`src/rtl/led_pkg.sv`:
```
// Types and constants shared by the LED panel scan scheduler, its interface and its timer.
package led_pkg;
    typedef enum logic [2:0] {IDLE, SHIFT, BLANK, LATCH, DISPLAY} state_t;

    localparam int DEF_ROWS       = 16;
    localparam int DEF_PLANES     = 4;
    localparam int DEF_BASE_TICKS = 8;
    localparam int DEF_TIMEOUT    = 1024;

    // Index width with a floor of one bit so single-entry configurations still elaborate.
    function automatic int addr_width(input int n);
        return (n > 1) ? $clog2(n) : 1;
    endfunction

    function automatic int max_int(input int a, input int b);
        return (a > b) ? a : b;
    endfunction

    localparam int DEF_ROW_W   = addr_width(DEF_ROWS);
    localparam int DEF_PLANE_W = addr_width(DEF_PLANES);
endpackage

```
`src/rtl/scan_scheduler_if.sv`:
```
// Shifter handshake and panel control signals of the scan scheduler.
interface scan_scheduler_if
    import led_pkg::*;
#(
    parameter int ROW_W   = DEF_ROW_W,
    parameter int PLANE_W = DEF_PLANE_W
);
    logic               EN_I;
    logic               SHIFT_START_O;
    logic [ROW_W-1:0]   SHIFT_ROW_O;
    logic [PLANE_W-1:0] SHIFT_PLANE_O;
    logic               SHIFT_DONE_I;
    logic               LATCH_O;
    logic               OE_O;
    logic [ROW_W-1:0]   ROW_O;
    logic               FRAME_O;
    logic               ERR_O;

    modport master (
        input  EN_I, SHIFT_DONE_I,
        output SHIFT_START_O, SHIFT_ROW_O, SHIFT_PLANE_O, LATCH_O, OE_O, ROW_O, FRAME_O, ERR_O
    );

    modport slave (
        output EN_I, SHIFT_DONE_I,
        input  SHIFT_START_O, SHIFT_ROW_O, SHIFT_PLANE_O, LATCH_O, OE_O, ROW_O, FRAME_O, ERR_O
    );
endinterface

```
`src/rtl/scan_timer.sv`:
```
// Loadable down-counter that stops at zero; serves both the shift timeout and the display time.
module scan_timer #(
    parameter int W = 8
) (
    input  logic         clk,
    input  logic         rst,
    input  logic         load,
    input  logic [W-1:0] value,
    output logic         zero
);
    logic [W-1:0] count_reg;

    always_ff @(posedge clk or posedge rst) begin
        if (rst) begin
            count_reg <= '0;
        end else if (load) begin
            count_reg <= value;
        end else if (count_reg != '0) begin
            count_reg <= count_reg - W'(1);
        end
    end

    assign zero = (count_reg == '0);
endmodule

```
`src/rtl/scan_scheduler.sv`:
```
// Binary-code-modulation scan scheduler for a HUB75-style LED panel: shift a row/plane,
// blank, latch, then light it for BASE_TICKS<<plane clocks.
module scan_scheduler
    import led_pkg::*;
#(
    parameter int ROWS       = DEF_ROWS,
    parameter int PLANES     = DEF_PLANES,
    parameter int BASE_TICKS = DEF_BASE_TICKS,
    parameter int TIMEOUT    = DEF_TIMEOUT
) (
    input  logic CLK_I,
    input  logic RST_I,
    scan_scheduler_if.master bus
);
    localparam int ROW_W   = addr_width(ROWS);
    localparam int PLANE_W = addr_width(PLANES);
    localparam int DISP_W  = addr_width(BASE_TICKS << (PLANES - 1)) + 1;
    localparam int TW      = max_int(DISP_W, addr_width(TIMEOUT) + 1);
    localparam logic [TW-1:0] WAIT_LOAD = TW'(TIMEOUT - 1);

    state_t             state_reg, state_next;
    logic [ROW_W-1:0]   row_reg, row_next;
    logic [PLANE_W-1:0] plane_reg, plane_next;
    logic               err_reg, err_next;
    logic               frame_next;
    logic               start_reg, latch_reg, oe_reg, frame_reg, armed_reg;
    logic [ROW_W-1:0]   row_out_reg;
    logic               tmr_load, tmr_zero;
    logic [TW-1:0]      tmr_value;

    scan_timer #(.W(TW)) u_timer (
        .clk   (CLK_I),
        .rst   (RST_I),
        .load  (tmr_load),
        .value (tmr_value),
        .zero  (tmr_zero)
    );

    always_comb begin
        state_next = state_reg;
        row_next   = row_reg;
        plane_next = plane_reg;
        err_next   = err_reg;
        frame_next = 1'b0;
        tmr_load   = 1'b0;
        tmr_value  = '0;
        case (state_reg)
            IDLE: begin
                // armed_reg keeps the first edge after reset release from starting a shift
                if (bus.EN_I && !err_reg && armed_reg) begin
                    state_next = SHIFT;
                    tmr_load   = 1'b1;
                    tmr_value  = WAIT_LOAD;
                end
            end
            SHIFT: begin
                // start_reg marks the start cycle, where a done is stale and ignored
                if (!start_reg && bus.SHIFT_DONE_I) begin
                    state_next = BLANK;
                end else if (tmr_zero) begin
                    state_next = IDLE;
                    err_next   = 1'b1;
                end
            end
            BLANK: state_next = LATCH;
            LATCH: begin
                state_next = DISPLAY;
                tmr_load   = 1'b1;
                tmr_value  = (TW'(BASE_TICKS) << plane_reg) - TW'(1);
            end
            DISPLAY: begin
                if (tmr_zero) begin
                    if (plane_reg == PLANE_W'(PLANES - 1)) begin
                        plane_next = '0;
                        if (row_reg == ROW_W'(ROWS - 1)) begin
                            row_next   = '0;
                            frame_next = 1'b1;
                        end else begin
                            row_next = row_reg + 1'b1;
                        end
                    end else begin
                        plane_next = plane_reg + 1'b1;
                    end
                    if (bus.EN_I) begin
                        state_next = SHIFT;
                        tmr_load   = 1'b1;
                        tmr_value  = WAIT_LOAD;
                    end else begin
                        state_next = IDLE;
                    end
                end
            end
            default: state_next = IDLE;
        endcase
    end

    always_ff @(posedge CLK_I or posedge RST_I) begin
        if (RST_I) begin
            state_reg   <= IDLE;
            row_reg     <= '0;
            plane_reg   <= '0;
            err_reg     <= 1'b0;
            frame_reg   <= 1'b0;
            start_reg   <= 1'b0;
            latch_reg   <= 1'b0;
            oe_reg      <= 1'b1;
            armed_reg   <= 1'b0;
            row_out_reg <= '0;
        end else begin
            state_reg <= state_next;
            row_reg   <= row_next;
            plane_reg <= plane_next;
            err_reg   <= err_next;
            frame_reg <= frame_next;
            armed_reg <= 1'b1;
            // Outputs are decoded from the next state so they line up with state_reg.
            start_reg <= (state_next == SHIFT) && (state_reg != SHIFT);
            latch_reg <= (state_next == LATCH);
            oe_reg    <= (state_next != DISPLAY);
            if (state_next == LATCH) begin
                row_out_reg <= row_reg;
            end
        end
    end

    assign bus.SHIFT_START_O = start_reg;
    assign bus.SHIFT_ROW_O   = row_reg;
    assign bus.SHIFT_PLANE_O = plane_reg;
    assign bus.LATCH_O       = latch_reg;
    assign bus.OE_O          = oe_reg;
    assign bus.ROW_O         = row_out_reg;
    assign bus.FRAME_O       = frame_reg;
    assign bus.ERR_O         = err_reg;
endmodule

```
`src/flat_wrapper.sv`:
```
// flat-port wrapper written by rule: the top's interface ports become plain ports
module scan_scheduler_flat import led_pkg::*;
#(
    parameter int ROWS       = DEF_ROWS,
    parameter int PLANES     = DEF_PLANES,
    parameter int BASE_TICKS = DEF_BASE_TICKS,
    parameter int TIMEOUT    = DEF_TIMEOUT
)
  (CLK_I, RST_I, bus_EN_I, bus_SHIFT_DONE_I, bus_SHIFT_START_O, bus_SHIFT_ROW_O, bus_SHIFT_PLANE_O, bus_LATCH_O, bus_OE_O, bus_ROW_O, bus_FRAME_O, bus_ERR_O);
  scan_scheduler_if #(.ROW_W(DEF_ROW_W), .PLANE_W(DEF_PLANE_W)) bus_i ();
  input  logic CLK_I;
  input  logic RST_I;
  input wire logic [$bits(bus_i.EN_I)-1:0] bus_EN_I;
  input wire logic [$bits(bus_i.SHIFT_DONE_I)-1:0] bus_SHIFT_DONE_I;
  output wire logic [$bits(bus_i.SHIFT_START_O)-1:0] bus_SHIFT_START_O;
  output wire logic [$bits(bus_i.SHIFT_ROW_O)-1:0] bus_SHIFT_ROW_O;
  output wire logic [$bits(bus_i.SHIFT_PLANE_O)-1:0] bus_SHIFT_PLANE_O;
  output wire logic [$bits(bus_i.LATCH_O)-1:0] bus_LATCH_O;
  output wire logic [$bits(bus_i.OE_O)-1:0] bus_OE_O;
  output wire logic [$bits(bus_i.ROW_O)-1:0] bus_ROW_O;
  output wire logic [$bits(bus_i.FRAME_O)-1:0] bus_FRAME_O;
  output wire logic [$bits(bus_i.ERR_O)-1:0] bus_ERR_O;
  assign bus_i.EN_I = bus_EN_I;
  assign bus_i.SHIFT_DONE_I = bus_SHIFT_DONE_I;
  assign bus_SHIFT_START_O = bus_i.SHIFT_START_O;
  assign bus_SHIFT_ROW_O = bus_i.SHIFT_ROW_O;
  assign bus_SHIFT_PLANE_O = bus_i.SHIFT_PLANE_O;
  assign bus_LATCH_O = bus_i.LATCH_O;
  assign bus_OE_O = bus_i.OE_O;
  assign bus_ROW_O = bus_i.ROW_O;
  assign bus_FRAME_O = bus_i.FRAME_O;
  assign bus_ERR_O = bus_i.ERR_O;
  scan_scheduler #(.ROWS(ROWS), .PLANES(PLANES), .BASE_TICKS(BASE_TICKS), .TIMEOUT(TIMEOUT)) u_core (.CLK_I(CLK_I), .RST_I(RST_I), .bus(bus_i));
endmodule
```
`config.mk`:
```
export PLATFORM = ihp-sg13g2
export DESIGN_NAME = scan_scheduler_flat
export DESIGN_NICKNAME = d
export VERILOG_FILES = /design/src/rtl/led_pkg.sv /design/src/rtl/scan_scheduler_if.sv /design/src/rtl/scan_timer.sv /design/src/rtl/scan_scheduler.sv /design/src/flat_wrapper.sv
export SDC_FILE = /design/constraint.sdc
export NUM_CORES = 1
export LEC_CHECK = 0
export ABC_CLOCK_PERIOD_IN_PS = 1100
export BUFFER_PORTS_ARGS = -buffer_cell sg13g2_buf_2
export CAP_MARGIN = 20
export CORE_MARGIN = 17
export CORE_UTILIZATION = 35
export DETAILED_ROUTE_END_ITERATION = 8
export PLACE_DENSITY = 0.64
export SYNTH_ARGS = -nofsm -noshare
export SYNTH_HDL_FRONTEND = slang
export SYNTH_SLANG_ARGS = --single-unit
```
`constraint.sdc`:
```
create_clock -name CLK_I -period 1.1 [get_ports CLK_I]
set_input_delay 0.11 -clock CLK_I [delete_from_list [all_inputs] [get_ports CLK_I]]
set_output_delay 0.11 -clock CLK_I [all_outputs]
set_load 0.005 [all_outputs]
```
==> results of run 1 <==
## how the worst min path moves through the flow
stage                                    end  slack, ns                from  cells past startpoint
floorplan                        bus_FRAME_O       0.27  u_core.bus.FRAME_O                      0
global placement            u_core.bus.ERR_O       0.29    u_core.bus.ERR_O                      1
detailed placement          u_core.bus.ERR_O       0.29    u_core.bus.ERR_O                      1
CTS                 u_core.bus.SHIFT_START_O       0.15            bus_EN_I                      4
global route             u_core.state_reg[1]       0.16    bus_SHIFT_DONE_I                      4
finish              u_core.bus.SHIFT_START_O       0.18            bus_EN_I                      4
## area by class of cell
class	instances	share of cell area (%)
flip-flops and latches	30	48.95
multi-input cells	84	30.86
repair buffers	47	13.08
clock buffers	14	5.546
inverters	5	0.9644
clock inverters	2	0.3617
tie cells	1	0.2411
## through the flow
| step | power [mW] | util (%) | hold WS (ns) | setup slack (ns) |
|---|---|---|---|---|
| after global placement | 2.571 | 42.44 | 0.2896 | 0.02976 |
| after floorplan | 2.356 | - | 0.2651 | 0.003407 |
| after detailed placement | 2.612 | 42.44 | 0.2898 | 0.008600 |
| final | 3.247 | 45.66 | 0.1754 | 0.009465 |
| after global routing | 3.411 | 45.66 | 0.1585 | -0.08106 |
| after CTS | 3.240 | 45.14 | 0.1542 | 0.01742 |
## report_power, final
| group | switching (mW) | internal [mW] | total (mW) |
|---|---|---|---|
| logic | 0.381 | 0.313 | 0.694 |
| clock network | 0.267 | 0.355 | 0.622 |
| registers | 0.108 | 1.82 | 1.93 |
| total | 0.756 | 2.49 | 3.25 |
## critical path, cell delays in order, from the launching register on
cell and delay, ns:
dfrbpq_2 0.19, nor4_2 0.17, buf_1 0.12, and3_2 0.18, nor3_1 0.07, a21oi_1 0.11
nand2_1 0.10
## cells by family after synthesis
family	Yosys count	synth area share, %
flops	30	60.22
compound gates	17	6.617
simple gates	53	21.78
other cells	1	0.2974
mux	5	3.717
xor+xnor	9	5.353
buf+inv	7	2.007
## layout by cell type (no fill, tap or decap), types with 3 or more instances in the layout
master    count
buf_1        29
o21ai_1      10
nand3b_1      4
dfrbpq_1     28
xor2_1        4
a21oi_1       5
inv_1         6
nor2_1        5
mux2_1        5
nor3_1        3
buf_2        21
buf_4        11
xnor2_1       5
nand3_1       9
nand2_1      12
## timing repair
item | CTS | global route
setup buffers | 0 | 2
pin swaps | 1 | 5
gates cloned | 0 | 0
hold endpoints to repair | 0 | 0
endpoints found under the setup margin | 1 | 17
resized for setup | 0 | 7
## routing by layer
metal / up-vias / GRT usage, % / share of wire (%)
Metal4: 0 / 0 / 1.1
Metal2: 485 / 11.74 / 57
Metal5: - / 0 / 0
Metal3: 15 / 7.174 / 42
Metal1: 567 / - / -
==> impl_metrics.toml, run 1 <==
[run_status]
status = "finished, final reports clean"

[grt]
grt_max_degree = 9
globalRouteTotalUtil_pct = 4.586
first_global_vias = 1104
grt_antenna_before_repair = 0
grt_first_pass_wirelength_um = 6804
gr-total-overflow = 0

[floorplan]
num_io_pins = 19
tap_cells = 0
num_rows = 21
die_height_um = 117.5
fp.dieW_um = 117.5
start_util_pct = 37.02
core_mm2 = 0.006592
die_area_mm2 = 0.01381

[critical_path]
critPathLaunchType = "flop"
endpoint_kind = "flop"
r2r_end = "u_core.u_timer.count_reg[1]"
regToRegSetupSlack_ns = 0.009
crit_start = "u_core.u_timer.count_reg[10]"
cp_data_required_time_ns = 1.18
crit_type = "flop to flop"
endpoint = "u_core.u_timer.count_reg[1]"
r2r-start = "u_core.u_timer.count_reg[10]"
reg2regPathDepth = 6
cp_max_fo = 4
arrival_ns = 1.17

[pwr]
powerDensity_mw_per_mm2 = 1079
p_leak_nw = 238.8
vdd_drop_max_v = 0.003645

[cells_and_area]
area_growth_pct = 23.35
antennaDiodeCount = 0
stdcell_count = 183
finalInstanceArea_mm2 = 0.003010
fill_cells = 394
multi_input_comb_area_um2 = 929.0
largest_register_ffs = 11
finalNetCount = 182
seqCellArea_mm2 = 0.001473
final_layout_size_suffix_gt1_share_pct = 24.04

[sta]
drv_fanout = 0
finalClockSkew_ns = 0.004899
tns_ns = 0
finalHoldViolations = 0
drv_slew = 0
finalSetupViolations = 0
rsz0062_at_grt = "yes"
min_period_over_period_pct = 99.14
relSlewSlack_pct = 87.57
worst_slew_pin_slew_ns = 0.3117
fin_crit_ns = 1.091
timing.fmax_mhz = 917.0

[cts]
clk_latency_ns = 0.22
cts_root_buf = "buf_4"
cts_tree = "done"
cts.sinks = 30
ctsHoldBuffers = 0
htreeDepth = 3
clk_pin_slew_ns = 0.04
cts_buffers = 9
clockBufferDepth = 2

[route]
dr_total_vias = 1067
routed-wl-metal3_um = 1788
routedWlPerCell_um = 23.52
drt_iter0_drc = 46
drc = 0
drt_wl_total_um = 4304
wl_metal2_um = 2468
routed-wl-metal4_um = 47
postRouteAntennaNets = 0
drt_pass1_iterations = 4
avgViaCountPerCell = 5.831

[synth]
synthesis.area_mm2 = 0.002440
synth_area_leaders = "dfrbpq_1 60%, nand2_1 3.9%, mux2_1 3.7%"
synth.top_cell.area_share_pct = 60.22
yosysSeqAreaShare_pct = 60.22
ys_seq_elements = 30
synth_top_area_cell = "dfrbpq_1"
synthTopCellsByCount = "30 x dfrbpq_1, 13 x nand2_1, 10 x o21ai_1, 9 x nand3_1, 6 x nor2_1"
synth_most_common_cell = "dfrbpq_1"
postSynthNetCount = 126
yosysWarnings = 1
synthDistinctLibCells = 29
syn_inst = 122
syn_area_per_cell_um2 = 20.00
synth_ff_type = "dfrbpq_1"

[placement]
gp_congestion = 0.4541
hpwl_um = 3277
numPortBuffers = 18
placed_cell_area_mm2 = 0.002798
dp.cells = 165

[worst_hold_path]
worstHoldPathType = "input port to flop"

[run]
cap_viol_max_count = 0
(Power assumes the default switching activity.)
==> inputs of run 2 (changes only) <==
--- a/config.mk
+++ b/config.mk
@@ -6,12 +6,12 @@
 export NUM_CORES = 1
 export LEC_CHECK = 0
 export ABC_CLOCK_PERIOD_IN_PS = 1100
-export BUFFER_PORTS_ARGS = -buffer_cell sg13g2_buf_2
 export CAP_MARGIN = 20
 export CORE_MARGIN = 17
 export CORE_UTILIZATION = 35
 export DETAILED_ROUTE_END_ITERATION = 8
-export PLACE_DENSITY = 0.64
+export DONT_BUFFER_PORTS = 1
+export PLACE_DENSITY = 0.61
 export SYNTH_ARGS = -nofsm -noshare
 export SYNTH_HDL_FRONTEND = slang
 export SYNTH_SLANG_ARGS = --single-unit
==> run 2 against run 1 <==
The flow now finishes with violations (setup timing). Fmax is 1.3% lower. Sequential power hardly changed. Non-clock buffer count is 12 lower. Register-to-register slack hardly changed. Clock skew is 0.0025 ns higher. Critical path type unchanged.
==> impl_metrics.toml, run 2 (synthesis results as in run 1) <==
[worst_hold_path]
min_path_cells = 3
worstHoldPathType = "input port to flop"
hp-start = "bus_EN_I"

[sta]
rsz0062_at_grt = "yes"
drv_slew = 0
holdWs_ns = 0.08113
tns_ns = -0.004486
timing.fmax_mhz = 905.4
finalSetupViolations = 1
fin_crit_ns = 1.104
relSlewSlack_pct = 85.46
setup_slack_ns = -0.004486
finalClockSkew_ns = 0.007367
finalHoldViolations = 0
min_period_over_period_pct = 100.4
drv_fanout = 0
worst_slew_pin_slew_ns = 0.3647

[critical_path]
r2r-start = "u_core.u_timer.count_reg[3]"
cp_max_fo = 4
regToRegSetupSlack_ns = -0.004
reg2regPathDepth = 6
endpoint = "u_core.bus.FRAME_O"
crit_type = "flop to flop"
arrival_ns = 1.20
r2r_end = "u_core.bus.FRAME_O"
endpoint_kind = "flop"
cp_data_required_time_ns = 1.20
crit_start = "u_core.u_timer.count_reg[3]"
critPathLaunchType = "flop"

[cts]
cts_buffers = 9
cts_tree = "done"
cts_root_buf = "buf_4"
clockBufferDepth = 2
htreeDepth = 3
clk_latency_ns = 0.22
clk_pin_slew_ns = 0.04
ctsHoldBuffers = 0
cts.sinks = 30

[cells_and_area]
fill_cells = 397
largest_register_ffs = 11
most-common-layout-cells = "36 x buf_1, 28 x dfrbpq_1, 12 x buf_4, 10 x o21ai_1, 9 x nand3_1"
layout_commonest_cell = "buf_1"
area_growth_pct = 19.26
antennaDiodeCount = 0
stdcell_count = 171
final_layout_size_suffix_gt1_share_pct = 16.96
finalNetCount = 170

[run_status]
violations = "setup timing"
status = "complete, but fails checks"

[floorplan]
num_io_pins = 19
die_area_mm2 = 0.01381
num_rows = 21
start_util_pct = 37.02
tap_cells = 0
fp.dieW_um = 117.5
core_mm2 = 0.006592
die_height_um = 117.5

[grt]
grt_antenna_before_repair = 0
gr-usage-metal3_pct = 7.484
busiest_layer = "Metal2"
grt_first_pass_wirelength_um = 6847
first_global_vias = 1086
grt_util_metal2_pct = 11.53
gr-usage-metal4_pct = 0
globalRouteTotalUtil_pct = 4.630
grt_max_degree = 9
gr-total-overflow = 0

[route]
drc = 0
avgViaCountPerCell = 6.000
dr_total_vias = 1026
postRouteAntennaNets = 0
routedWlPerCell_um = 24.11
drt_wl_total_um = 4122
drt_pass1_iterations = 4
drt_iter0_drc = 53

[placement]
dp.cells = 151
hpwl_um = 3054
gp_congestion = 0.4692
numPortBuffers = 0

[run]
cap_viol_max_count = 0

[pwr]
powerDensity_mw_per_mm2 = 1118
p_leak_nw = 243.0
vdd_drop_max_v = 0.007666
-- run 2: cell count changes in the layout (fill, tap and decap cells not counted) --
| cell | delta |
|---|---|
| nand2_1 | -5 |
| buf_1 | +7 |
| buf_2 | -20 |
| inv_2 | -1 |
| nand2_2 | +5 |
| buf_4 | +1 |
| inv_1 | +1 |
-- run 2: worst min path at each step --
stage                                     to  slack [ns]
floorplan                        bus_FRAME_O        0.27
global placement                 bus_LATCH_O        0.28
detailed placement               bus_FRAME_O        0.28
CTS                 u_core.bus.SHIFT_START_O        0.06
global route        u_core.bus.SHIFT_START_O        0.06
finish              u_core.bus.SHIFT_START_O        0.08
-- run 2: area by class of cell --
type / instances / area (um^2) / share of cell area (%)
clock buffers: 14 / 166.9 / 5.736
clock inverters: 2 / 10.89 / 0.3741
inverters: 5 / 27.22 / 0.9352
multi-input cells: 84 / 947.1 / 32.54
flip-flops and latches: 30 / 1473 / 50.62
tie cells: 1 / 7.258 / 0.2494
repair buffers: 35 / 277.6 / 9.539
-- run 2: timing repair --
action / CTS / global route
endpoints found under the hold margin: 0 / 0
setup endpoints to repair: 5 / 19
resized for setup: 0 / 11
setup buffers: 0 / 5
cloned: 0 / 0
pin swaps: 2 / 10
-- run 2: where the power goes --
part	switching [mW]	total [mW]	internal, mW
Clock	0.269	0.624	0.355
Combinational	0.373	0.695	0.322
Sequential	0.109	1.94	1.83
-- run 2: through the flow --
step / cell area (um^2) / total power [mW] / setup slack, ns / utilization [%]
6_report: 2910 / 3.255 / -0.004486 / 44.15
5_1_grt: 2910 / 3.443 / -0.09640 / 44.15
4_1_cts: 2845 / 3.224 / 0.003856 / 43.16
3_5_place_dp: 2667 / 2.591 / -0.007676 / 40.46
3_3_place_gp: 2667 / 2.562 / 0.01728 / 40.46
2_1_floorplan: 2442 / 2.356 / 0.003407 / -
-- run 2: worst max-delay path, cell delays in order (launching register included) --
cell and delay [ns]:
dfrbpq_2 0.19, nor4_2 0.18, nand3_1 0.11, buf_4 0.11
nor3_2 0.14, buf_1 0.11, and4_1 0.15
-- run 2: per-layer routing --
layer / vias to the layer above / wire length, um
Metal1: 543 / -
Metal2: 469 / 2243
Metal3: 14 / 1810
Metal4: 0 / 68
Metal5: - / 0
